**config.mk**
```make
export PLATFORM = ihp-sg13g2
export DESIGN_NAME = stim_seq
export DESIGN_NICKNAME = d
export VERILOG_FILES = /design/src/rtl/stim_seq.sv
export SDC_FILE = /design/constraint.sdc
export NUM_CORES = 1
export LEC_CHECK = 0
export BUFFER_PORTS_ARGS = -buffer_cell sg13g2_buf_2
export CORE_MARGIN = 24
export CORE_UTILIZATION = 28
export CTS_BUF_LIST = sg13g2_buf_2
export DETAILED_ROUTE_END_ITERATION = 16
export PLACE_DENSITY = 0.44
export SLEW_MARGIN = 20
export SYNTH_ARGS = -nofsm -noshare
export SYNTH_HDL_FRONTEND = slang
export SYNTH_SLANG_ARGS = --single-unit
export TNS_END_PERCENT = 50
```
**constraint.sdc**
```tcl
create_clock -name clock -period 1.2 [get_ports clock]
set_input_delay 0.06 -clock clock [delete_from_list [all_inputs] [get_ports clock]]
set_output_delay 0.06 -clock clock [all_outputs]
set_load 0.02 [all_outputs]
```
**src/rtl/stim_seq.sv**
```systemverilog
// Programmable three-bit stimulus sequencer: plays stored {A,B,C} vectors, each
// for a programmed number of cycles, from registered outputs, optionally looping.
module stim_seq #(
    parameter int DEPTH  = 8,
    parameter int HOLD_W = 8,
    localparam int AW    = $clog2(DEPTH)
) (
    input  logic              clock,
    input  logic              reset,
    input  logic              load_en,
    input  logic [AW-1:0]     load_addr,
    input  logic [2:0]        load_vec,
    input  logic [HOLD_W-1:0] load_hold,
    input  logic [AW:0]       seq_len,
    input  logic              loop,
    input  logic              start,
    input  logic              stop,
    output logic              a,
    output logic              b,
    output logic              c,
    output logic              busy,
    output logic              done,
    output logic [AW-1:0]     step
);

    typedef enum logic {
        IDLE = 1'b0,
        RUN  = 1'b1
    } state_t;

    localparam logic [AW:0] LP_DEPTH = (AW+1)'(DEPTH);

    logic [2:0]        r_memVec  [DEPTH];
    logic [HOLD_W-1:0] r_memHold [DEPTH];

    state_t            r_state;
    logic [2:0]        r_vec;
    logic [AW-1:0]     r_step;
    logic [HOLD_W-1:0] r_cnt;
    logic [AW:0]       r_len;
    logic              r_loop;
    logic              r_done;

    state_t            w_stateNext;
    logic [2:0]        w_vecNext;
    logic [AW-1:0]     w_stepNext;
    logic [HOLD_W-1:0] w_cntNext;
    logic [AW:0]       w_lenNext;
    logic              w_loopNext;
    logic              w_doneNext;
    logic [AW-1:0]     w_stepInc;
    logic [AW:0]       w_lenLast;
    logic [AW:0]       w_lenClamp;

    assign w_stepInc  = r_step + AW'(1);
    assign w_lenLast  = r_len - (AW+1)'(1);
    assign w_lenClamp = (seq_len > LP_DEPTH) ? LP_DEPTH : seq_len;

    // Pattern memory has no reset so stored patterns survive a reset mid-run.
    always_ff @(posedge clock) begin
        if (load_en && (r_state == IDLE)) begin
            r_memVec[load_addr]  <= load_vec;
            r_memHold[load_addr] <= load_hold;
        end
    end

    always_ff @(posedge clock) begin
        if (reset) begin
            r_state <= IDLE;
            r_vec   <= '0;
            r_step  <= '0;
            r_cnt   <= '0;
            r_len   <= '0;
            r_loop  <= 1'b0;
            r_done  <= 1'b0;
        end else begin
            r_state <= w_stateNext;
            r_vec   <= w_vecNext;
            r_step  <= w_stepNext;
            r_cnt   <= w_cntNext;
            r_len   <= w_lenNext;
            r_loop  <= w_loopNext;
            r_done  <= w_doneNext;
        end
    end

    always_comb begin
        w_stateNext = r_state;
        w_vecNext   = r_vec;
        w_stepNext  = r_step;
        w_cntNext   = r_cnt;
        w_lenNext   = r_len;
        w_loopNext  = r_loop;
        w_doneNext  = 1'b0;

        if (stop) begin
            w_stateNext = IDLE;
            w_vecNext   = 3'b000;
            w_stepNext  = '0;
            w_cntNext   = '0;
        end else begin
            unique case (r_state)
                IDLE: begin
                    if (start) begin
                        if (seq_len == '0) begin
                            w_doneNext = 1'b1;
                        end else begin
                            w_lenNext   = w_lenClamp;
                            w_loopNext  = loop;
                            w_stepNext  = '0;
                            w_vecNext   = r_memVec[0];
                            w_cntNext   = r_memHold[0];
                            w_stateNext = RUN;
                        end
                    end
                end
                RUN: begin
                    if (r_cnt != '0) begin
                        w_cntNext = r_cnt - HOLD_W'(1);
                    end else if ({1'b0, r_step} != w_lenLast) begin
                        w_stepNext = w_stepInc;
                        w_vecNext  = r_memVec[w_stepInc];
                        w_cntNext  = r_memHold[w_stepInc];
                    end else if (r_loop) begin
                        w_stepNext = '0;
                        w_vecNext  = r_memVec[0];
                        w_cntNext  = r_memHold[0];
                    end else begin
                        // Done is raised in the same cycle the outputs return to 000.
                        w_stepNext  = '0;
                        w_vecNext   = 3'b000;
                        w_doneNext  = 1'b1;
                        w_stateNext = IDLE;
                    end
                end
                default: w_stateNext = IDLE;
            endcase
        end
    end

    assign {a, b, c} = r_vec;
    assign busy      = (r_state == RUN);
    assign done      = r_done;
    assign step      = r_step;

endmodule
```
==> results of run 1 <==
-- tightest hold or removal path: stages --
cell,delay (ps)
buf_2,70
nand4_1,60
buf_1,100
mux2_1,130
-- area by class of cell --
type / instances / area [um2] / share of cell area [%]
clock inverter: 3 / 16.3 / 0.132
timing repair buffer: 159 / 1690 / 13.7
inverter: 9 / 49.0 / 0.395
tie: 109 / 791 / 6.38
multi-input combinational: 299 / 4230 / 34.2
clock buffer: 29 / 263 / 2.12
sequential: 109 / 5350 / 43.1
-- placed cells by master, fill, tap and decap left out, drive strengths merged --
cell type      n
or3            2
nand2b        16
mux2         103
dlygate4sd3   19
nand3b         4
tiehi        109
nor2b          9
nor3           6
o21ai         26
nor4           2
dfrbpq       109
nand3         16
xnor2          2
a22oi         13
mux4          16
nand2         19
nor2          20
nand4          5
a21oi         24
and2           3
a221oi         2
or2            3
xor2           2
buf          169
or4            1
and3           1
a21o           4
inv           12
-- worst max-delay path by stage --
stage	startpoint	cells after the start	to
finish	r_len[2]	9	r_vec[1]
global route	r_len[2]	8	r_cnt[2]
detailed placement	step[0]	9	r_cnt[4]
CTS	r_len[0]	9	r_vec[1]
floorplan	r_len[1]	8	r_cnt[1]
global placement	r_len[2]	9	r_cnt[1]
-- repair_timing --
| item | CTS | global route |
|---|---|---|
| setup buffers | 10 | 12 |
| gates resized for setup | 13 | 5 |
| setup endpoints to repair | 29 | 55 |
| hold buffers | 19 | 0 |
| hold endpoints to repair | 94 | 0 |
| pin swaps | 21 | 11 |
-- flip-flops by register name, summed over array words and instances, names as in the netlist --
signal	count
step	3
r_memHold	64
r_loop	1
r_memVec	24
r_cnt	8
done	1
busy	1
r_vec	3
r_len	4
-- metrics by stage --
stage	hold slack (ps)	instance area, um2	power (uW)	cells	util, %
after floorplan	165	10700	6920	564	-
after global placement	225	11600	7270	649	33.4
after detailed placement	233	11600	7280	649	33.4
after CTS	44.8	12300	8550	706	35.3
after global routing	16.9	12400	8850	717	35.7
final	75.2	12400	8480	717	35.7
-- power by group --
part	internal (uW)	switching, uW
combinational	720	473
clock	474	795
sequential	5760	258
-- routing by layer --
| layer | share of wire [%] | wire [um] | track usage (%) |
|---|---|---|---|
| Metal3 | 48 | 9690 | 8.82 |
| Metal4 | 0.91 | 183 | 0 |
| Metal2 | 51 | 10200 | 11.2 |
| Metal5 | 0 | 0 | 0 |
-- Yosys cell counts --
library cell,n
or3_1,2
o21ai_1,26
or2_1,3
buf_8,1
buf_2,6
a22oi_1,13
nand4_1,5
buf_4,3
nand2_2,2
nor2b_1,8
mux2_1,103
nor4_1,2
nor2b_2,1
a21oi_2,1
nand3b_1,4
xor2_1,2
nand2_1,17
a21oi_1,23
a221oi_1,2
nor2_1,20
nand3_1,16
xnor2_1,2
inv_1,9
nor3_1,6
and3_1,1
buf_1,28
dfrbpq_1,109
or4_1,1
nand2b_1,15
nand2b_2,1
tiehi,1
mux4_1,16
and2_1,3
a21o_1,4
-- cells by family after synthesis --
| kind of cell | Yosys count | share of synthesized area (%) |
|---|---|---|
| xor gates and xnor gates | 4 | 0.587 |
| AOI/OAI and AO/OA | 69 | 6.87 |
| buffers and inverters | 47 | 3.78 |
| muxes | 119 | 25.0 |
| other | 1 | 0.0733 |
| and+or+nand+nor | 107 | 9.70 |
| DFF | 109 | 54.0 |
==> metrics.md, run 1 <==
| Metric | Value |
|---|---|
| Final worst setup slack | -172 ps |
| Crit path arrival time | 1610 ps |
| R2R cell count | 9 |
| Initial Util | 28.5% |
| RD Place Congestion | approximately 0.46 |
| Share of cells above drive strength 1 | roughly 16% |
| Yosys top cell by area | dfrbpq_1 |
| Rows | 49 |
| Initial DRT Pass Iterations | 4 |
| Die height | around 240 um |
| Fin crit period | 1370 ps |
| Worst Hold End | r_memVec[5][0] |
| Post-DR vias/cell | 5.60 |
| CP Launch Type | flip-flop |
| CTS H-tree lvls | 4 |
| Sequential element share of the synthesized area | 54.0% |
| Fill count | about 2200 |
| Setup Skew | approximately 15 ps |
| WL final | 20100 um |
| R2r startpoint | r_len[2] |
| # DRC | 0 |
| Register bit count reported by yosys | approximately 110 |
| Hold Path Depth | 4 |
| Hold crit path type | in2reg |
| Pre-CTS setup slack | -170 ps |
| Vias | approximately 4000 |
| Total GRT Usage | ~4.9% |
| Worst path cell trace | or3_1 > mux2_1 > o21ai_1 > buf_1 > nand2_2 > o21ai_1 > buf_2 > a22oi_1 > a21oi_1 |
| Synth top area cells | dfrbpq_1, mux2_1, mux4_1 |
| Detail Route Antenna Nets | 0 |
| Hold path start | load_addr[2] |
| Synth Cell Area | 9900 um2 |
| Die area | approximately 56000 um2 |
| Setup TNS | -1880 ps |
| Reg2reg setup slack | -170 ps |
| Leakage power total | roughly 1.5 uW |
| Syn_area_per_cell | 21.7 um2 |
| Total CTS buffers | 17 |
| Worst path max stage delay | between 200 and 250 ps |
| Final Max Tran Viols | 0 |
| TritonCTS Sinks | roughly 110 |
| Critical Path Most Common Cell | o21ai_1 |
| PortBufs | 31 |
| YS warnings | 1 |
| DP HPWL | roughly 15000 um |
| Worst R2R End | r_vec[1] |
| Antenna diodes | 0 |
| Nets | between 700 and 800 |
| Area grow syn2layout | 25.2% |
| Drt wl/cell | around 28 um |
| Max VDD drop | ~5.9 mV |
| # Max-Cap Violations | 0 |
| Iteration-0 DRC Markers | around 170 |
| Post-Syn Instances | ~460 |
| Root buffer cell | buf_2 |
| PD cells | 684 nW/um2 |
| Failing checks | max-fanout violations, negative setup slack |
| Post-synthesis cell type count | 34 |
| Outcome | finished, violations left |
| Initial antenna violation count | 0 |
| Clock Tree Buf Depth | 2 |
| Final Hold Viols | 0 |
| Critical path type | reg2reg |
| Data required time of the worst path | between 1000 and 1500 ps |
| Slew of the pin with the lowest slew margin | about 200 ps |
| Io pins | 32 |
| Worst-Skew Late Latency | 370 ps |
| Rel. slew slack | between 90% and 100% |
| N_taps | 0 |
| WP buf/inv | 2 |
| Core area | ~35000 um2 |
| Final period utilization | 114% |
| Post-synth top area share | a little over half |
| CTS tree | built |
| Final setup violating endpoints | 16 |
| Crit-path slowest cell | dfrbpq_2 |
| Largest net degree at the start of global routing | 17 |
| First-pass GRT wire length | slightly above 30000 um |
| Max-fanout violation count | 1 |
| Vias in the first global route | approximately 4400 |
| GRT overflow | 0 |
| Clk slew on worst S/H paths | 90 ps |
| Die width | between 200 and 250 um |
| Crit Path Max Fanout | 3 |
| Crit end category | flip-flop |
| RSZ-0062 raised after global routing | true |
| Top delay family on crit path | compound AO/OA/AOI/OAI gates |
| Max Fclk | approximately 730 MHz |
Power figures use the tool's default switching activity.
==> inputs of run 2 (changes only) <==
ABC_AREA = 1   (was unset)
SKIP_CTS_REPAIR_TIMING = 1   (was unset)
==> run 2 against run 1 <==
Compared with the run above: the flow still finishes with violations (max-fanout violations, negative setup slack); setup slack better by 66 ps; first-iteration DRC count is 46% lower; power is 3.4% lower; design area is 1.8% higher; maximum frequency is 5.0% higher; wire length is 8.8% higher; critical path type unchanged; sequential share of layout area is 0.74 points lower; cell count is 30% higher; global-route usage is 0.40 points higher.
==> metrics.md, run 2 <==
| Metric | Value |
|---|---|
| Failing checks | max-fanout violations, negative setup slack |
| Data required time of the worst path | roughly 1400 ps |
| # DRC | 0 |
| Max VDD drop | approximately 7.5 mV |
| Post-Syn Instances | ~650 |
| Crit Path Max Fanout | 4 |
| # Max-Cap Violations | 0 |
| CTS tree | built |
| Final period utilization | 109% |
| Critical path type | reg2reg |
| Drt wl/cell | between 20 and 25 um |
| Crit end category | flip-flop |
| Most frequent cell after synthesis | nand2_1 |
| Final Non-Filler Cells | approximately 930 |
| Fill count | approximately 2200 |
| Pre-CTS setup slack | -148 ps |
| Slew of the pin with the lowest slew margin | ~240 ps |
| Initial antenna violation count | 0 |
| Root buffer cell | buf_2 |
| Max-fanout violation count | 1 |
| Most common cell after layout, fill and taps aside | nand2_1 |
| Detail Route Metal3 WL | just over 10000 um |
| Worst-Skew Late Latency | around 370 ps |
| Pint | between 6000 and 7000 uW |
| Comb power frac | about 15% |
| Final worst setup slack | -106 ps |
| Rel. slew slack | between 90% and 100% |
| Top flop regs | r_memHold x64, r_memVec x24, r_cnt x8 |
| Hold crit path type | in2reg |
| Post-synthesis cell type count | 29 |
| Vias in the first global route | between 5000 and 6000 |
| Post-synth top area share | between 50% and 60% |
| TritonCTS Sinks | ~110 |
| Syn_area_per_cell | roughly 15 um2 |
| Ys flop type | dfrbpq_1 |
| Switching pwr | 1670 uW |
| Multi-input logic area | around 4000 um2 |
| Initial DRT Pass Iterations | 4 |
| N_taps | 0 |
| Total GRT Usage | between 5 and 6% |
| Max FFs per register | 64 |
| DP HPWL | ~17000 um |
| Area grow syn2layout | 29.0% |
| Sequential element share of the synthesized area | 54.6% |
| Leakage power total | between 1 and 1.5 uW |
| Max Fclk | around 770 MHz |
| Total CTS buffers | 17 |
| WL final | 21800 um |
| Rows | between 40 and 50 |
| Final Hold Viols | 0 |
| Io pins | 32 |
| PortBufs | 31 |
| Largest net degree at the start of global routing | 17 |
| Placed cell count | 863 |
| Iteration-0 DRC Markers | slightly above 90 |
| CTS H-tree lvls | 4 |
| Metal4 wire length | around 240 um |
| CP Launch Type | flip-flop |
| Die height | about 230 um |
| Synth top area cells | dfrbpq_1, nand2_1, o21ai_1 |
| Clk slew on worst S/H paths | roughly 90 ps |
| RD Place Congestion | just under 0.5 |
| Final setup violating endpoints | 14 |
| Die width | around 230 um |
| Clock power share | a little over an eighth |
| List of most frequent post-synthesis cells | nand2_1, dfrbpq_1, nor2_1 |
| PD cells | 649 nW/um2 |
| Final Max Tran Viols | 0 |
| Register bit count reported by yosys | 109 |
| Detail Route Antenna Nets | 0 |
| Crit path arrival time | 1550 ps |
| Post-route Metal2 wirelength | between 10000 and 15000 um |
| Initial Util | ~29% |
| Largest Register | r_memHold |
| Antenna diodes | 0 |
| Core area | 33900 um2 |
| Outcome | finished, violations left |
| Commonest non-fill, non-tap cells in the layout | nand2_1, tiehi, dfrbpq_1, buf_1 |
| Fin crit period | around 1300 ps |
| Die area | ~55000 um2 |
| Post-DR vias/cell | roughly 5.3 |
| YS warnings | 1 |
| Register area | approximately 5400 um2 |
| Vias | between 4000 and 5000 |
| Yosys top cell by area | dfrbpq_1 |
| Switching part of the total | 20.4% |
| Nets | 954 |
| Synth Cell Area | about 10000 um2 |
| First-pass GRT wire length | 33400 um |
| Sequential power share | between 70% and 80% |
| Clock Tree Buf Depth | 2 |
| Share of cells above drive strength 1 | 16.1% |
| GRT overflow | 0 |
| Setup Skew | around 16 ps |
| RSZ-0062 raised after global routing | true |
-- run 2: power by group through the flow --
| stage | registers, uW | logic [uW] | clock network (uW) |
|---|---|---|---|
| floorplan | 5920 | 749 | 0 |
| CTS | 5890 | 1100 | 1120 |
| global route | 5930 | 1410 | 1250 |
| finish | 5890 | 1240 | 1070 |
| detailed placement | 6000 | 1090 | 0 |
| global placement | 6000 | 1080 | 0 |
-- run 2: cells by family (layout without fill, tap and decap cells) --
group / count (synthesis) / after routing / share of synthesized area (%)
xor gates and xnor gates: 5 / 5 / 0.742
and+or+nand+nor: 285 / 285 / 22.9
AOI/OAI and AO/OA: 165 / 165 / 15.8
buffers and inverters: 86 / 258 / 5.91
other: 1 / 109 / 0.0742
DFF: 109 / 109 / 54.6
-- run 2: critical path, stage by stage (launching register included) --
cell and delay (ps):
dfrbpq_2 210, nor2_2 70, nand3_1 120, nor3_2 120, nand3_1 100, buf_4 90, nand2_2 60, inv_4 30
nor2_2 110, buf_2 130, o21ai_1 60, a21oi_1 70
-- run 2: through the flow --
step                      hold WS (ps)  setup TNS, ps  util (%)  power [uW]  area (um2)
after global routing              98.8          -2610      37.3        8590       12600
after CTS                         -173          -3780      34.8        8110       11800
final                              125          -1000      37.3        8190       12600
after global placement             224          -1780      34.3        7080       11600
after detailed placement           235          -2080      34.3        7100       11600
after floorplan                    116           -459         -        6670       10600
-- run 2: final timing paths --
kind / from / endpoint / slack (ps) / cells past startpoint
hold / removal: load_en / r_memVec[3][0] / 130 / 6
hold reg to reg: r_memVec[6][1] / r_memVec[6][1] / 300 / 2
setup / recovery: r_cnt[1] / r_vec[0] / -110 / 11
setup reg to reg: r_cnt[1] / r_vec[0] / -110 / 11
-- run 2: layout make-up --
type | instances | area share, %
tie cells | 109 | 6.27
inverters | 52 | 2.44
clock inverters | 3 | 0.129
multi-input cells | 455 | 31.5
clock buffers | 17 | 1.22
repair buffers | 186 | 16.1
flip-flops and latches | 109 | 42.4
-- run 2: per-layer routing --
metal	part of all wire, %	global-route usage, %
Metal5	0	0
Metal4	1.1	0
Metal3	47	9.52
Metal2	52	12.1
==> inputs of run 3 (changes only) <==
CORE_MARGIN = 20   (was 24)
GPL_TIMING_DRIVEN = 0   (was unset)
==> run 3 against run 2 <==
Compared with the run above: the flow still finishes with violations (max-fanout violations, negative setup slack); clock skew decreased by 2.3 ps; design area increased by 5.5%; global-route usage increased by 1.2 points; die area decreased by 6.7%; power increased by 3.9%; critical endpoint is now step[1]; largest cell class unchanged; highest routed layer is now Metal5.
==> metrics.md, run 3 (synthesis results as in run 2) <==
| Metric | Value |
|---|---|
| Crit Path Max Fanout | 8 |
| Largest net degree at the start of global routing | 17 |
| Detail Route Metal3 WL | around 11000 um |
| Metal4 wire length | just over 700 um |
| Crit path arrival time | 1690 ps |
| Leakage power total | about 1.3 uW |
| Final Max Tran Viols | 0 |
| Iteration-0 DRC Markers | roughly 180 |
| Switching part of the total | about a fifth |
| Commonest non-fill, non-tap cells in the layout | nand2_1, tiehi, dfrbpq_1, buf_2, o21ai_1 |
| Sequential power share | ~70% |
| Die area | 51500 um2 |
| Post-route Metal2 wirelength | ~13000 um |
| Slew of the pin with the lowest slew margin | about 280 ps |
| Power consumption | about 8500 uW |
| Top flop regs | r_memHold x64, r_memVec x24, r_cnt x8 |
| Total CTS buffers | 17 |
| Worst-Skew Late Latency | around 370 ps |
| Rel. slew slack | approximately 89% |
| Fin crit period | between 1000 and 1500 ps |
| Drt wl/cell | around 27 um |
| Die height | between 200 and 250 um |
| Root buffer cell | buf_2 |
| WL final | around 25000 um |
| RSZ-0062 raised after global routing | true |
| Max-fanout violation count | 1 |
| First-pass GRT wire length | about 37000 um |
| Final period utilization | 121% |
| Critical path type | reg2reg |
| Final Core Density | roughly 39% |
| Hold crit path type | in2reg |
| Io pins | 32 |
| Switching pwr | around 1800 uW |
| Worst path cell trace | nor2_2 > nand3_1 > nor3_2 > nand3_1 > buf_4 > nand2_2 > inv_4 > nor2_2 > buf_8 > buf_16 > o21ai_1 > a21oi_1 |
| Final Hold Viols | 0 |
| Nets | 951 |
| Die width | 227 um |
| Core area | about 34000 um2 |
| PortBufs | 31 |
| CTS H-tree lvls | 4 |
| Clock Tree Buf Depth | 2 |
| Clk slew on worst S/H paths | ~90 ps |
| GRT overflow | 0 |
| Final instance area | ~13000 um2 |
| Rows | 48 |
| Vias | just over 5000 |
| RD Place Congestion | approximately 0.48 |
| Final setup violating endpoints | 46 |
| Worst path max stage delay | ~220 ps |
| Antenna diodes | 0 |
| Initial DRT Pass Iterations | 4 |
| Initial Util | 28.9% |
| Post-DR vias/cell | about 5.5 |
| Pint | about 6700 uW |
| WP buf/inv | 4 |
| Max FFs per register | 64 |
| Final Non-Filler Cells | between 900 and 1000 |
| Comb power frac | about 16% |
| Placed cell count | between 800 and 900 |
| Max VDD drop | 7.37 mV |
| Share of cells above drive strength 1 | a little over a fifth |
| Initial antenna violation count | 0 |
| Outcome | finished, violations left |
| CP Launch Type | flip-flop |
| Area grow syn2layout | 36.2% |
| Largest Register | r_memHold |
| Max Used Layer | Metal5 |
| Crit end category | flip-flop |
| Final worst setup slack | -258 ps |
| DP Area | 11100 um2 |
| Max Fclk | between 600 and 700 MHz |
| PD cells | about 640 nW/um2 |
| TritonCTS Sinks | 109 |
| CTS tree | built |
| Top delay family on crit path | simple AND/OR/NAND/NOR gates |
| DP HPWL | ~19000 um |
| Hold WS | 80.4 ps |
| Detail Route Antenna Nets | 0 |
| Data required time of the worst path | around 1400 ps |
| Most common cell after layout, fill and taps aside | nand2_1 |
| Setup Skew | roughly 13 ps |
| Total GRT Usage | 6.53% |
| # Max-Cap Violations | 0 |
| N_taps | 0 |
| Crit-path slowest cell | dfrbpq_2 |
| Vias in the first global route | 5039 |
| # DRC | 0 |
| Clock power share | around 16% |
| Failing checks | max-fanout violations, negative setup slack |
[run 3: layout make-up]
cell class / count / area, um2
buffer: 32 / 528
clock buffer: 29 / 263
clock inverter: 3 / 16.3
fill: 2212 / 20600
inverter: 52 / 308
multi-input combinational: 455 / 4050
sequential: 109 / 5350
tie: 109 / 791
timing repair buffer: 151 / 2020
[run 3: through the flow]
step / setup TNS [ps] / worst slack [ps]
detailed placement: -40670 / -997
finish: -4610 / -258
global placement: -26110 / -469
floorplan: -459 / -66.2
global route: -9780 / -413
CTS: -45280 / -1010
[run 3: power by group through the flow]
| stage | sequential (uW) | combinational [uW] | clock, uW |
|---|---|---|---|
| after floorplan | 5920 | 749 | 0 |
| after global placement | 5970 | 1020 | 0 |
| after detailed placement | 5980 | 1060 | 0 |
| after CTS | 5860 | 1070 | 1370 |
| after global routing | 5910 | 1490 | 1490 |
| final | 5880 | 1320 | 1320 |
[run 3: routing by layer]
| layer | global-route usage [%] | vias to the layer above |
|---|---|---|
| Metal5 | 0 | - |
| Metal2 | 15.7 | 2358 |
| Metal3 | 10.9 | 77 |
| Metal1 | - | 2693 |
| Metal4 | 0 | 2 |
[run 3: worst reg2reg max path, stage delays in order, from the launching register on]
cell and delay (ps):
dfrbpq_2 220, nor2_2 90, nand3_1 170, nor3_2 150, nand3_1 110, buf_4 110
nand2_2 60, inv_4 40, nor2_2 60, buf_8 90, buf_16 70, o21ai_1 50
a21oi_1 90
[run 3: final timing paths]
check	startpoint	to	slack (ps)	cells past startpoint
hold / removal	load_en	r_memHold[5][0]	80	6
hold reg to reg	r_memHold[4][3]	r_memHold[4][3]	310	2
setup / recovery	r_cnt[1]	step[1]	-260	12
setup reg to reg	r_cnt[1]	step[1]	-260	12
